$ cat config.mk
export PLATFORM = ihp-sg13g2
export DESIGN_NAME = reg_writeback
export DESIGN_NICKNAME = d
export VERILOG_FILES = /design/src/rtl/reg_writeback.sv
export SDC_FILE = /design/constraint.sdc
export NUM_CORES = 1
export LEC_CHECK = 0
export ABC_AREA = 0
export BUFFER_PORTS_ARGS = -buffer_cell sg13g2_buf_2
export CELL_PAD_IN_SITES_DETAIL_PLACEMENT = 0
export CELL_PAD_IN_SITES_GLOBAL_PLACEMENT = 1
export CORE_ASPECT_RATIO = 1.4
export CORE_UTILIZATION = 30
export CTS_BUF_LIST = sg13g2_buf_2 sg13g2_buf_4 sg13g2_buf_8
export CTS_CLUSTER_DIAMETER = 150
export DETAILED_ROUTE_END_ITERATION = 10
export PLACE_DENSITY_LB_ADDON = 0.1
export SLEW_MARGIN = 30
export SYNTH_ARGS = -nofsm -noshare
export SYNTH_HDL_FRONTEND = slang
export SYNTH_SLANG_ARGS = --single-unit
$ cat constraint.sdc
create_clock -name clk -period 3.1 [get_ports clk]
set_input_delay 0.93 -clock clk [delete_from_list [all_inputs] [get_ports clk]]
set_output_delay 0.93 -clock clk [all_outputs]
set_load 0.005 [all_outputs]
$ cat src/rtl/reg_writeback.sv
// Register-file write front end: merges ALU and queued load results into one write per cycle,
// with read-port forwarding of the in-flight write and busy flags for queued loads.
module reg_writeback #(
    parameter int WIDTH  = 64,
    parameter int DEPTH  = 4,
    parameter int STARVE = 4
) (
    input  logic             clk,
    input  logic             rst,
    input  logic             alu_valid,
    output logic             alu_ready,
    input  logic [4:0]       alu_rd,
    input  logic [WIDTH-1:0] alu_data,
    input  logic             ld_valid,
    output logic             ld_ready,
    input  logic [4:0]       ld_rd,
    input  logic [WIDTH-1:0] ld_data,
    output logic             RegWrite,
    output logic [4:0]       WriteRegister,
    output logic [WIDTH-1:0] WriteData,
    input  logic [4:0]       ReadRegister1,
    input  logic [4:0]       ReadRegister2,
    input  logic [WIDTH-1:0] rf_data1,
    input  logic [WIDTH-1:0] rf_data2,
    output logic [WIDTH-1:0] fwd_data1,
    output logic [WIDTH-1:0] fwd_data2,
    output logic             busy1,
    output logic             busy2
);
    localparam int PW = $clog2(DEPTH);
    localparam int CW = $clog2(DEPTH + 1);
    localparam int SW = $clog2(STARVE + 1);
    localparam logic [CW-1:0] FULL       = CW'(DEPTH);
    localparam logic [SW-1:0] STARVE_MAX = SW'(STARVE);
    localparam logic [4:0]    XZR        = 5'd31;

    logic [4:0]       q_rd   [DEPTH];
    logic [WIDTH-1:0] q_data [DEPTH];
    logic [DEPTH-1:0] q_live;
    logic [PW-1:0]    head, tail;
    logic [CW-1:0]    count;
    logic [SW-1:0]    sc;

    logic head_live, head_dead, starved;
    logic alu_wr, ld_push, write_head, pop;

    assign head_live  = (count != '0) && q_live[head];
    assign head_dead  = (count != '0) && !q_live[head];
    assign starved    = head_live && (sc == STARVE_MAX);
    assign alu_ready  = !rst && !starved;
    assign ld_ready   = !rst && (count != FULL);
    assign alu_wr     = alu_valid && alu_ready && (alu_rd != XZR);
    assign ld_push    = ld_valid && ld_ready && (ld_rd != XZR);
    // A starved head already blocks the ALU, so "head wins" reduces to "no ALU write".
    assign write_head = head_live && !alu_wr;
    assign pop        = head_dead || write_head;

    always_ff @(posedge clk) begin
        if (rst) begin
            head          <= '0;
            tail          <= '0;
            count         <= '0;
            sc            <= '0;
            q_live        <= '0;
            RegWrite      <= 1'b0;
            WriteRegister <= '0;
            WriteData     <= '0;
        end else begin
            RegWrite <= alu_wr || write_head;
            if (write_head) begin
                WriteRegister <= q_rd[head];
                WriteData     <= q_data[head];
            end else if (alu_wr) begin
                WriteRegister <= alu_rd;
                WriteData     <= alu_data;
            end

            // Older queued loads to the same register are superseded by this ALU write.
            for (int i = 0; i < DEPTH; i++) begin
                if (alu_wr && (q_rd[i] == alu_rd))
                    q_live[i] <= 1'b0;
            end
            if (pop) begin
                q_live[head] <= 1'b0;
                head         <= head + PW'(1);
            end
            if (ld_push) begin
                q_live[tail] <= 1'b1;
                tail         <= tail + PW'(1);
            end

            case ({ld_push, pop})
                2'b10:   count <= count + CW'(1);
                2'b01:   count <= count - CW'(1);
                default: count <= count;
            endcase

            if ((count == '0) || pop)
                sc <= '0;
            else if (head_live && (sc != STARVE_MAX))
                sc <= sc + SW'(1);
        end
    end

    always_ff @(posedge clk) begin
        if (ld_valid && ld_ready && (ld_rd != XZR)) begin
            q_rd[tail]   <= ld_rd;
            q_data[tail] <= ld_data;
        end
    end

    assign fwd_data1 = (RegWrite && (WriteRegister == ReadRegister1) && (ReadRegister1 != XZR))
                       ? WriteData : rf_data1;
    assign fwd_data2 = (RegWrite && (WriteRegister == ReadRegister2) && (ReadRegister2 != XZR))
                       ? WriteData : rf_data2;

    always_comb begin
        busy1 = 1'b0;
        busy2 = 1'b0;
        for (int i = 0; i < DEPTH; i++) begin
            if (q_live[i] && (q_rd[i] == ReadRegister1) && (ReadRegister1 != XZR))
                busy1 = 1'b1;
            if (q_live[i] && (q_rd[i] == ReadRegister2) && (ReadRegister2 != XZR))
                busy2 = 1'b1;
        end
    end
endmodule
## Word level (Yosys, flattened, before mapping)

Memories as Yosys holds them, arrays and structs flattened. A register that Yosys moved wholly into a read port is not among the register bits.
Index checks and enable logic that the tools add are counted.

- Register bits after elaboration: 84
- Memories kept: 2
- Input bits: 280
- Memory bits (writable): 276
- Word-level logic and storage cells: 132
- Output and inout bits: 202

Memory list:

| name | words | width | rd ports | clocked after memory_dff | write ports | line | source |
|---|---|---|---|---|---|---|---|
| q_data | 4 | 64 | 1 | 1 | 1 | 38 | `logic [WIDTH-1:0] q_data [DEPTH];` |
| q_rd | 4 | 5 | 5 | 1 | 1 | 37 | `logic [4:0] q_rd [DEPTH];` |

- Add/sub/neg operators: 5
- Multiplexer cells: 38
- Bitwise gates (word level): 3
- Equality and inequality tests: 23
- Magnitude comparators: 4
- Reductions and logical operators: 49

Operator list:

| kind | number |
|---|---|
| 64-bit two-way mux | 4 |
| 5-bit == test | 14 |
| 1-bit logical AND | 37 |
| 1-bit two-way mux | 21 |
| 5-bit inequality test, second input constant | 4 |
| 4-bit two-way mux | 3 |
| 5-bit two-way mux | 2 |
| 2-bit two-way mux | 4 |
| 3-bit by 1-bit adder with 3-bit output, second input constant | 2 |
| 2-bit by 3-bit < comparator with 1-bit output, second input constant | 2 |
| 3-bit inequality test, second input constant | 2 |
| 3-bit one-hot mux with 2 select lines | 1 |
| 2-bit by 1-bit adder with 2-bit output, second input constant | 2 |
| 4-bit bitwise AND | 1 |
| 1-bit demux with 2-bit select | 2 |
| 2-bit by 1-bit >= comparator with 1-bit output, second input constant | 2 |
| 1-bit zero test | 4 |
| 4-bit inverter | 1 |
| 4-bit OR | 1 |
| 2-bit nonzero test | 2 |
| 3-bit == test, second input constant | 1 |
| 3-bit zero test | 1 |
| 1-bit logical OR | 3 |
| 3-bit nonzero test | 1 |
| other kinds (5) | 5 |

## Depth between registers and ports, before layout

Gate-level depths: netlist of the first run.

- Word-level depth: 16
- Depth in mapped cells: 10
- Gate-level depth less buffers: 5

## Worst setup path before layout of the first run

Ideal clock, no wire load.

- Path type: in2out
- Start: input ReadRegister2[2]
- End: output fwd_data2[10]
- Arrival time: 1.883 ns
- Data required time: 2.170 ns
- Buffers on the path: 3
- Setup slack: 0.287 ns
- Cell stages on the path: 7
- Cell sequence: buf_1 -> xor2_1 -> nor4_1 -> nand4_1 -> buf_2 -> buf_2 -> mux2_1

- Word-level cells in the longest chain between the ends: 4
- Elaborated cells on any way between the ends: 5
- Those cells by class: eq/ne (2); mux (1); reduce/logical (2)

RTL lines:

| item | line | source |
|---|---|---|
| start, declared | 22 | `input logic [4:0] ReadRegister2,` |
| 5-bit == test | 114 | `assign fwd_data2 = (RegWrite && (WriteRegister == ReadRegister2) && (ReadRegister2 != XZR))` |
| 1-bit logical AND | 114 |  |
| 1-bit logical AND (*) | 114 |  |
| 64-bit two-way mux (*) | 115 | `? WriteData : rf_data2;` |
| end, declared | 26 | `output logic [WIDTH-1:0] fwd_data2,` |

Mark *: on every way between the ends. The rest lies on a longest branch, timed or not.

## Worst setup path in the final report of the first run

- Start: input ReadRegister2[3]
- End: output fwd_data2[22]

Same word-level chain as after synthesis.

==> metrics, run 1 <==
Critical Path Max Stage Delay=0.17 ns; H-tree depth=3; Sw Ratio=0.198; Finished Layout Cells=2380; share of cells above drive strength 1=0.250; Comb pwr share=0.187; Longest Clk Path Bufs=3; Slowest cell on crit path=nand4_1; startpoint types=primary input; setup ws final=~0.11 ns; part of the Yosys area used for sequential elements=0.520; fmax=0.334 GHz; WL Metal3=39.1 mm; mean area per synthesized cell=about 23 um2; hpwl dp=65.5 mm; GRT Total Usage=0.0761; Worst Hold Class=flop to flop; row count=around 110; Num CTS Buffers=55; Synth cell types=31; largest net degree at the start of global routing=9; WL per Instance=roughly 35 um; number of global-route vias before repair=14800; register area=17700 um2; CORE AREA=113000 um2; max-fanout violation count=0; max cap viols=0; Gate Count Post-Synth=1461; Synth-to-Final Area Change=24.4%; sequential cell fraction of total power=0.611; Crit Path Class=primary input to primary output; Max Slew Vio Count=0; ANT nets after route=0; final WL=82.4 mm; Metal4 Routed Length=just under 300 um; Die Y=434 um; Hold Vio Cnt, Final=0; mapped cell area=34100 um2; Setup violations, final=0; top cell type's share of synthesized area=0.520; placer congestion estimate=0.588; worst IR drop on VDD=4.05 mV; dpl ws=-0.418 ns; Slew @ Worst Pin=0.470 ns; I/O pins=482; Pint=just over 10 mW; die area=~140000 um2; Final nets=around 2700; First-pass DRT Iterations=4; CTS Sinks=362; max_slew headroom=0.813; DRT iter0 DRCs=503; setup repair after global routing missed its margin=false; tapcells inserted=0; area of the multi-input gates=14300 um2; most frequent CP cell=buf_2; CP Capture Type=primary output; initial antenna violation count=1; PnR Total Power=12.9 mW; via/cell ratio=5.58; pwr dens=303 nW/um2; Skew-Pair Late Insertion Delay=0.33 ns; initial core utilization=0.302; clk slew on worst S/H paths=0.03 ns; Leakage Power=approximately 4600 nW; routed vias=13300; clock root buffer=buf_8; post-synth top area cell=dfrbpq_1; Synth area leaders=dfrbpq_1 52%, mux2_1 21%, mux4_1 7.8%; global-route wire length before repair=between 100 and 150 mm; FILL cells=7069; Required @ worst endpoint=2.17 ns; Final period util=0.965; Clock Power Share=0.202; status=completed; cts hold-fix bufs=0; FF+latch count, synth=362; warnings from Yosys=1; die width=320 um; Metal2 WL=roughly 43 mm; Congestion Overflow GR=0; # diodes=0; DRC=0; arrival time at the worst endpoint=2.06 ns; Critical Path Fanout Max=8; Final Critical Period=roughly 3 ns; Sw Pwr=2.55 mW; Inst Count DP=between 2000 and 2500; PortBufs=481; critical-path cell list=buf_2 > xor2_1 > nor4_2 > nand4_1 > buf_2 > buf_8 > buf_2 > mux2_1 > buf_2; Worst Skew=0.0119 ns; CTS tree=built
## synthesized netlist by cell type
master,number
nand2_1,75
mux2_1,404
buf_8,14
a21oi_1,75
nor2_1,6
buf_2,48
dfrbpq_1,362
and3_1,1
or3_1,1
buf_16,1
inv_1,75
nand3b_1,3
tiehi,1
or2_1,1
and2_1,8
xnor2_1,25
mux4_1,70
a221oi_1,73
nand4_1,7
o21ai_1,11
nand2b_1,2
a21oi_2,4
nand3_1,14
xor2_1,51
and4_1,3
buf_1,74
nor3_1,8
nor2b_1,5
nor4_1,14
a21o_1,1
buf_4,24
## final timing paths
check	from	end	slack, ns	depth (start not counted)
worst max-delay path	ReadRegister2[3]	fwd_data2[22]	0.11	9
worst min-delay path	q_data[1][24]$_DFFE_PP_	q_data[1][24]$_DFFE_PP_	0.32	1
worst max register to register	head[1]$_SDFFE_PP0P_	WriteData[30]$_SDFFE_PP0P_	1.05	8
worst min register to register	q_data[1][24]$_DFFE_PP_	q_data[1][24]$_DFFE_PP_	0.32	1
## layout make-up
| type | count | area share |
|---|---|---|
| clock buffer | 57 | 0.0317 |
| clock inverter | 1 | 0.000427 |
| inverter | 75 | 0.00961 |
| multi-input combinational | 862 | 0.337 |
| sequential | 362 | 0.418 |
| tie | 362 | 0.0619 |
| timing repair buffer | 661 | 0.142 |
## cells by family (layout without fill, tap and decap cells)
| logic type | count (synthesis) | count (layout) | synth area share |
|---|---|---|---|
| AND/OR/NAND/NOR | 148 | 148 | 0.0372 |
| buffers and inverters | 236 | 794 | 0.0617 |
| AO/OA/AOI/OAI | 164 | 164 | 0.0560 |
| flip-flops | 362 | 362 | 0.520 |
| XOR/XNOR | 76 | 76 | 0.0323 |
| multiplexers | 474 | 474 | 0.293 |
| other | 1 | 362 | 0.000213 |
## worst max-delay path, delay by kind of cell
kind | cells | cell delay [ns]
buffers and inverters | 5 | 0.56
AND/OR/NAND/NOR | 2 | 0.29
XOR/XNOR | 1 | 0.12
multiplexers | 1 | 0.16
## power by group through the flow
stage,Combinational [mW],Sequential [mW],Clock [mW]
2_1_floorplan,1.89,7.71,0
5_1_grt,2.62,7.93,2.85
4_1_cts,2.44,7.87,2.67
6_report,2.40,7.86,2.60
3_5_place_dp,2.42,7.94,0
3_3_place_gp,2.41,7.92,0
## state kept, by name, indices dropped and copies added, names as in the netlist, named ones only
name	count
q_data	256
WriteData	64
q_rd	20
WriteRegister	5
q_live	4
count	3
sc	3
head	2
tail	2
RegWrite	1
## layout by cell type, fill, tap and decap left out, types with 3 or more instances in the layout
| cell type | synthesis | final |
|---|---|---|
| nand2_1 | 75 | 75 |
| nand4_1 | 7 | 7 |
| buf_1 | 74 | 129 |
| nor2b_1 | 5 | 5 |
| and2_1 | 8 | 8 |
| nand3_1 | 14 | 14 |
| inv_1 | 75 | 75 |
| a221oi_1 | 73 | 73 |
| nor3_1 | 8 | 8 |
| o21ai_1 | 11 | 11 |
| nor2_1 | 6 | 6 |
| nor4_1 | 14 | 12 |
| dfrbpq_1 | 362 | 362 |
| xor2_1 | 51 | 51 |
| a21oi_1 | 75 | 75 |
| buf_8 | 14 | 66 |
| mux4_1 | 70 | 70 |
| nand3b_1 | 3 | 3 |
| buf_4 | 24 | 12 |
| buf_2 | 48 | 509 |
| mux2_1 | 404 | 404 |
| tiehi | 1 | 362 |
| a21oi_2 | 4 | 4 |
| and4_1 | 3 | 3 |
| xnor2_1 | 25 | 25 |
## layer usage
metal | up-vias | track usage | share of wire
Metal4 | 4 | 0.000213 | 0.0035
Metal1 | 7122 | - | -
Metal3 | 64 | 0.129 | 0.47
Metal2 | 6083 | 0.179 | 0.52
Metal5 | - | 0 | 0.00025
## stage by stage
step                      utilization  TNS, ns  hold WS, ns  area [um2]
after floorplan                     -        0        0.299       36700
after global placement          0.362   -22.08        0.295       40900
after detailed placement        0.362   -22.46        0.307       40900
after CTS                       0.375        0        0.319       42300
after global routing            0.376        0        0.323       42500
final                           0.376        0        0.315       42500
## timing repair
action                                  CTS  global route
pin swaps                                 2             5
endpoints found under the setup margin   64            77
resized for setup                         4            11
setup buffers                             2             0
(Power assumes the default switching activity.)
==> run 2: changes to the inputs <==
--- a/config.mk
+++ b/config.mk
@@ -14,7 +14,7 @@
 export CTS_BUF_LIST = sg13g2_buf_2 sg13g2_buf_4 sg13g2_buf_8
 export CTS_CLUSTER_DIAMETER = 150
 export DETAILED_ROUTE_END_ITERATION = 10
-export PLACE_DENSITY_LB_ADDON = 0.1
+export PLACE_DENSITY = 0.64
 export SLEW_MARGIN = 30
 export SYNTH_ARGS = -nofsm -noshare
 export SYNTH_HDL_FRONTEND = slang
==> run 2 against run 1 <==
  * Clock power is essentially flat
  * Sequential power is essentially flat
  * Sequential share of layout area grew 0.15 points
  * First-iteration DRC count up 17%
  * Design area shrank 0.36%
  * Count of clock-buffer cells in the layout is the same
  * Global-route usage about the same
  * Via count rose by 0.54%
  * Worst setup slack lost 0.0041 ns
  * Critical endpoint is now fwd_data2[61]
  * Largest power group unchanged
  * Highest routed layer is now Metal4
==> metrics, run 2 (synthesis gave the netlist of run 1 again) <==
status=completed; GRT Total Usage=0.0756; pwr dens=303 nW/um2; DRT iter0 DRCs=588; Longest Clk Path Bufs=3; via/cell ratio=5.61; worst r2r dst=WriteData[56]$_SDFFE_PP0P_; Metal3 Use GR=0.127; max-fanout violation count=0; startpoint types=primary input; fin util=0.375; Inst Count DP=between 2000 and 2500; Worst Hold Class=flop to flop; PnR Total Power=~13 mW; Setup violations, final=0; Reg with most FFs=q_data; clk slew on worst S/H paths=0.04 ns; register area=17700 um2; Worst R2R Path Depth=8; arrival time at the worst endpoint=2.06 ns; First-pass DRT Iterations=6; Required @ worst endpoint=about 2.2 ns; WL Metal3=37.9 mm; tapcells inserted=0; FF-to-FF setup slack=between 0.9 and 1 ns; Slew @ Worst Pin=0.492 ns; Clock Power Share=0.200; Metal2 WL=42.9 mm; die area=between 100000 and 150000 um2; commonest non-fill, non-tap cell in the layout=buf_2; reg2reg start=head[1]$_SDFFE_PP0P_; Hold Vio Cnt, Final=0; Die Y=434 um; final WL=slightly above 80 mm; max reg flops=roughly 260; fmax=0.334 GHz; Hold Path End=sc[0]$_SDFFE_PP0P_; # diodes=0; Worst Skew=0.0132 ns; initial antenna violation count=0; Synth-to-Final Area Change=24.0%; routed vias=13300; Congestion Overflow GR=0; Skew-Pair Late Insertion Delay=about 0.33 ns; Pint=between 10 and 15 mW; Final period util=0.966; ANT nets after route=0; max_slew headroom=0.804; Leakage Power=4660 nW; initial core utilization=0.302; row count=105; I/O pins=482; hpwl dp=65.2 mm; most frequent cells in the layout=515 x buf_2, 404 x mux2_1, 362 x dfrbpq_1, 362 x tiehi, 130 x buf_1; Sw Ratio=0.197; CORE AREA=113000 um2; PortBufs=between 400 and 500; max cap viols=0; setup repair after global routing missed its margin=true; CTS Sinks=362; die width=320 um; Finished Layout Cells=about 2400; Final nets=2658; cts hold-fix bufs=0; Max Slew Vio Count=0; Regs by FF count=q_data x256, WriteData x64, q_rd x20; DRC=0; area of the multi-input gates=roughly 14000 um2; Metal4 Routed Length=766 um; Critical Path Fanout Max=8; Num CTS Buffers=55; FILL cells=7010; H-tree depth=3; busiest grt layer=Metal2; placer congestion estimate=between 0.5 and 0.6; Final Critical Period=2.99 ns; clock root buffer=buf_8; sequential cell fraction of total power=0.613; CP Capture Type=primary output; number of global-route vias before repair=14900; Comb pwr share=0.187; GR Layer Usage Metal4=0.000941; hold depth=1; crit path from=ReadRegister2[2]; global-route wire length before repair=about 120 mm; worst IR drop on VDD=3.84 mV; GR Util Metal2=0.179; hold path start=sc[0]$_SDFFE_PP0P_; CTS tree=built; WL per Instance=around 34 um; largest net degree at the start of global routing=9; share of cells above drive strength 1=0.249; Crit Path Class=primary input to primary output; Sw Pwr=2.52 mW
[run 2: cell types whose count changed in the layout (fill, tap and decap cells not counted)]
cell,before,now
nor4_1,12,13
buf_2,509,515
nor4_2,2,1
buf_8,66,63
buf_4,12,9
buf_1,129,130
buf_16,2,0
[run 2: area by class of cell]
cell class                 count  area share
inverter                      75     0.00965
timing repair buffer         660       0.139
clock inverter                 1    0.000429
sequential                   362       0.419
multi-input combinational    862       0.338
clock buffer                  57      0.0318
tie                          362      0.0621
[run 2: what timing repair did]
action                     in CTS  in global routing
setup buffers                   2                  2
gates resized for setup         3                  6
pin swaps                       2                  2
setup endpoints to repair     113                101
[run 2: power by group through the flow]
stage | sequential (mW) | combinational (mW) | clock [mW]
finish | 7.86 | 2.40 | 2.57
CTS | 7.88 | 2.42 | 2.64
global route | 7.94 | 2.60 | 2.81
detailed placement | 7.94 | 2.40 | 0
floorplan | 7.71 | 1.89 | 0
global placement | 7.91 | 2.39 | 0
[run 2: worst max-delay path, stage by stage]
cell	delay (ns)
buf_2	0.06
buf_2	0.11
nand4_1	0.16
nand4_1	0.09
buf_4	0.11
buf_2	0.10
buf_8	0.10
buf_4	0.13
mux2_1	0.17
buf_2	0.08
[run 2: metrics by stage]
step | setup slack, ns | instance area, um2 | hold slack (ns) | TNS [ns]
final | 0.106 | 42300 | 0.315 | 0
after global placement | -0.211 | 40900 | 0.300 | -10.86
after detailed placement | -0.181 | 40900 | 0.304 | -9.35
after CTS | 0.0108 | 42300 | 0.317 | 0
after floorplan | 0.287 | 36700 | 0.299 | 0
after global routing | -0.0104 | 42300 | 0.326 | -0.0463
[run 2: per-layer routing]
metal | vias to the layer above | share of wire
Metal1 | 7125 | -
Metal3 | 115 | 0.46
Metal2 | 6105 | 0.53
Metal4 | 0 | 0.0094
Metal5 | - | 0
[run 2: worst max-delay path by stage]
stage	end	slack, ns
floorplan	fwd_data2[10]	0.29
global placement	fwd_data2[46]	-0.21
detailed placement	fwd_data2[44]	-0.18
CTS	fwd_data1[49]	0.01
global route	fwd_data2[6]	-0.01
finish	fwd_data2[61]	0.11
==> run 3: changes to the inputs <==
--- a/config.mk
+++ b/config.mk
@@ -5,7 +5,7 @@
 export SDC_FILE = /design/constraint.sdc
 export NUM_CORES = 1
 export LEC_CHECK = 0
-export ABC_AREA = 0
+export ABC_AREA = 1
 export BUFFER_PORTS_ARGS = -buffer_cell sg13g2_buf_2
 export CELL_PAD_IN_SITES_DETAIL_PLACEMENT = 0
 export CELL_PAD_IN_SITES_GLOBAL_PLACEMENT = 1
@@ -14,7 +14,7 @@
 export CTS_BUF_LIST = sg13g2_buf_2 sg13g2_buf_4 sg13g2_buf_8
 export CTS_CLUSTER_DIAMETER = 150
 export DETAILED_ROUTE_END_ITERATION = 10
-export PLACE_DENSITY = 0.64
+export PLACE_DENSITY = 0.69
 export SLEW_MARGIN = 30
 export SYNTH_ARGS = -nofsm -noshare
 export SYNTH_HDL_FRONTEND = slang
==> run 3 against run 2 <==
  * Area after synthesis rose by 2.5%
  * Fmax fell by 0.59%
  * Via count rose by 37%
  * Sequential share of layout area fell by 1.1 points
  * Core utilization rose by 0.17 points
  * Largest power group unchanged
  * Global-route usage rose by 1.3 points
  * First-iteration DRC count rose by 74%
  * Cell count rose by 39%
  * Sequential cell count did not move
==> metrics, run 3 <==
status=completed; worst IR drop on VDD=16.9 mV; routed vias=18300; global-route wire length before repair=between 100 and 150 mm; First-pass DRT Iterations=4; CTS tree=built; area of the multi-input gates=13900 um2; Setup violations, final=0; Congestion Overflow GR=0; ANT nets after route=0; Finished Layout Cells=3313; largest net degree at the start of global routing=9; reg2reg start=q_live[3]$_SDFF_PP0_; Die Y=439 um; DRC=0; most frequent cells after synthesis=588 x nand2_1, 470 x o21ai_1, 362 x dfrbpq_1; die area=142000 um2; via/cell ratio=between 5 and 6; Leakage Power=between 4000 and 5000 nW; part of the Yosys area used for sequential elements=0.507; initial core utilization=0.303; Synth-to-Final Area Change=24.2%; Final period util=0.972; fmax=0.332 GHz; max cap viols=0; Worst Skew=0.0154 ns; Num CTS Buffers=55; Worst R2R Path Depth=13; fin util=0.376; I/O pins=482; pwr dens=307 nW/um2; PnR Total Power=13.3 mW; Skew-Pair Late Insertion Delay=around 0.32 ns; FF-to-FF setup slack=1.16 ns; warnings from Yosys=1; # diodes=0; hold path start=q_data[0][1]$_DFFE_PP_; sequential cell fraction of total power=0.595; Inst Count DP=about 3300; hold depth=2; H-tree depth=3; die width=324 um; Synth cell types=30; Crit Path Class=primary input to primary output; final WL=101 mm; arrival time at the worst endpoint=2.08 ns; CORE AREA=115000 um2; post-route cell area=43400 um2; register area=17700 um2; tapcells inserted=0; Synth Flop Type=dfrbpq_1; commonest non-fill, non-tap cell in the layout=nand2_1; mapped cell area=about 35000 um2; count leader, synth=nand2_1; CP Capture Type=primary output; most frequent cells in the layout=587 x nand2_1, 527 x buf_2, 470 x o21ai_1, 362 x dfrbpq_1, 362 x tiehi; top cell type's share of synthesized area=0.507; Worst Hold Class=flop to flop; DRT iter0 DRCs=1023; Pint=between 9 and 10 mW; Regs by FF count=q_data x256, WriteData x64, q_rd x20; max reg flops=around 260; worst r2r dst=WriteData[12]$_SDFFE_PP0P_; Reg with most FFs=q_data; initial antenna violation count=0; Critical Path Fanout Max=8; Max Slew Vio Count=0; hpwl dp=between 80 and 90 mm; GRT Total Usage=0.0889; Post-DP Area=around 42000 um2; FF+latch count, synth=roughly 360; placer congestion estimate=0.540; final hold slack=0.286 ns; share of cells above drive strength 1=0.190; Gate Count Post-Synth=2346; WL per Instance=30.3 um; FILL cells=roughly 7600; Slew @ Worst Pin=0.503 ns; max_slew headroom=0.800; dpl ws=0.0499 ns; mean area per synthesized cell=14.9 um2; CTS Sinks=362; number of buffers added for setup after CTS=0; setup ws final=approximately 0.09 ns; Longest Clk Path Bufs=3; Setup TNS Final=0 ns; Clock Power Share=0.193; setup repair after global routing missed its margin=false; clock root buffer=buf_8; clk slew on worst S/H paths=0.03 ns; Final nets=3592; Sw Pwr=3.39 mW; PortBufs=481; row count=106; Comb pwr share=0.212; number of global-route vias before repair=roughly 19000; Hold Path End=q_data[0][1]$_DFFE_PP_; Sw Ratio=0.254; Final Critical Period=3.01 ns; Synth area leaders=dfrbpq_1 51%, nand2_1 12%, o21ai_1 12%; max-fanout violation count=0; startpoint types=primary input; post-synth top area cell=dfrbpq_1; Hold Vio Cnt, Final=0; Required @ worst endpoint=2.17 ns
-- run 3: cell types whose count changed after synthesis, moves of 19 or more --
cell / change
a21oi_1: +131
a221oi_1: -70
a22oi_1: +100
buf_2: +37
inv_1: +123
mux2_1: -381
mux4_1: -70
nand2_1: +513
nand2b_1: +20
nand3_1: +19
nor2_1: +25
o21ai_1: +459
xor2_1: -32
-- run 3: cell type report --
cell class / instances / share of cell area
Sequential cell: 362 / 0.408
Multi-Input combinational cell: 1571 / 0.319
Timing Repair Buffer: 757 / 0.154
Tie cell: 362 / 0.0605
Clock buffer: 57 / 0.0310
Inverter: 203 / 0.0264
Clock inverter: 1 / 0.000418
-- run 3: critical path, cell delays in order --
cell and delay, ns:
buf_2 0.10, inv_1 0.09, nand2_1 0.05, nand4_1 0.11, nor2_1 0.11, nand2_2 0.10, buf_8 0.11, buf_2 0.10
buf_2 0.12, o21ai_1 0.14, buf_2 0.12
-- run 3: how the worst max path moves through the flow --
stage	depth (start not counted)	start	to	slack, ns
after detailed placement	11	ReadRegister2[2]	fwd_data2[7]	0.05
after global placement	11	ReadRegister2[2]	fwd_data2[14]	0.02
after global routing	11	ReadRegister2[3]	fwd_data2[7]	0.0004
final	11	ReadRegister2[3]	fwd_data2[7]	0.09
after CTS	11	ReadRegister2[2]	fwd_data2[7]	0.05
after floorplan	9	ReadRegister1[3]	fwd_data1[43]	0.40
-- run 3: routing by layer --
layer	global-route usage	up-vias	wire (um)
Metal1	-	9642	-
Metal4	0.000831	4	2000
Metal3	0.153	285	48600
Metal2	0.205	8347	49800
Metal5	0	-	55
-- run 3: power by group through the flow --
stage | logic, mW | registers (mW) | clock network, mW
floorplan | 1.90 | 7.79 | 0
global placement | 2.83 | 7.99 | 0
detailed placement | 2.85 | 8.00 | 0
CTS | 2.86 | 7.94 | 2.61
global route | 3.21 | 8.01 | 2.77
finish | 2.83 | 7.94 | 2.57
-- run 3: cells by family (layout without fill, tap and decap cells) --
kind of cell	Yosys count	count (layout)	share of synthesized area
simple gates	729	729	0.159
flops	362	362	0.507
other cells	1	362	0.000208
mux	23	23	0.0119
xor+xnor	40	40	0.0166
compound gates	779	779	0.208
buf+inv	412	1018	0.0972
-- run 3: timing repair --
item / CTS / global route
hold buffers: 0 / 0
gates resized for setup: 0 / 10
endpoints found under the setup margin: 0 / 88
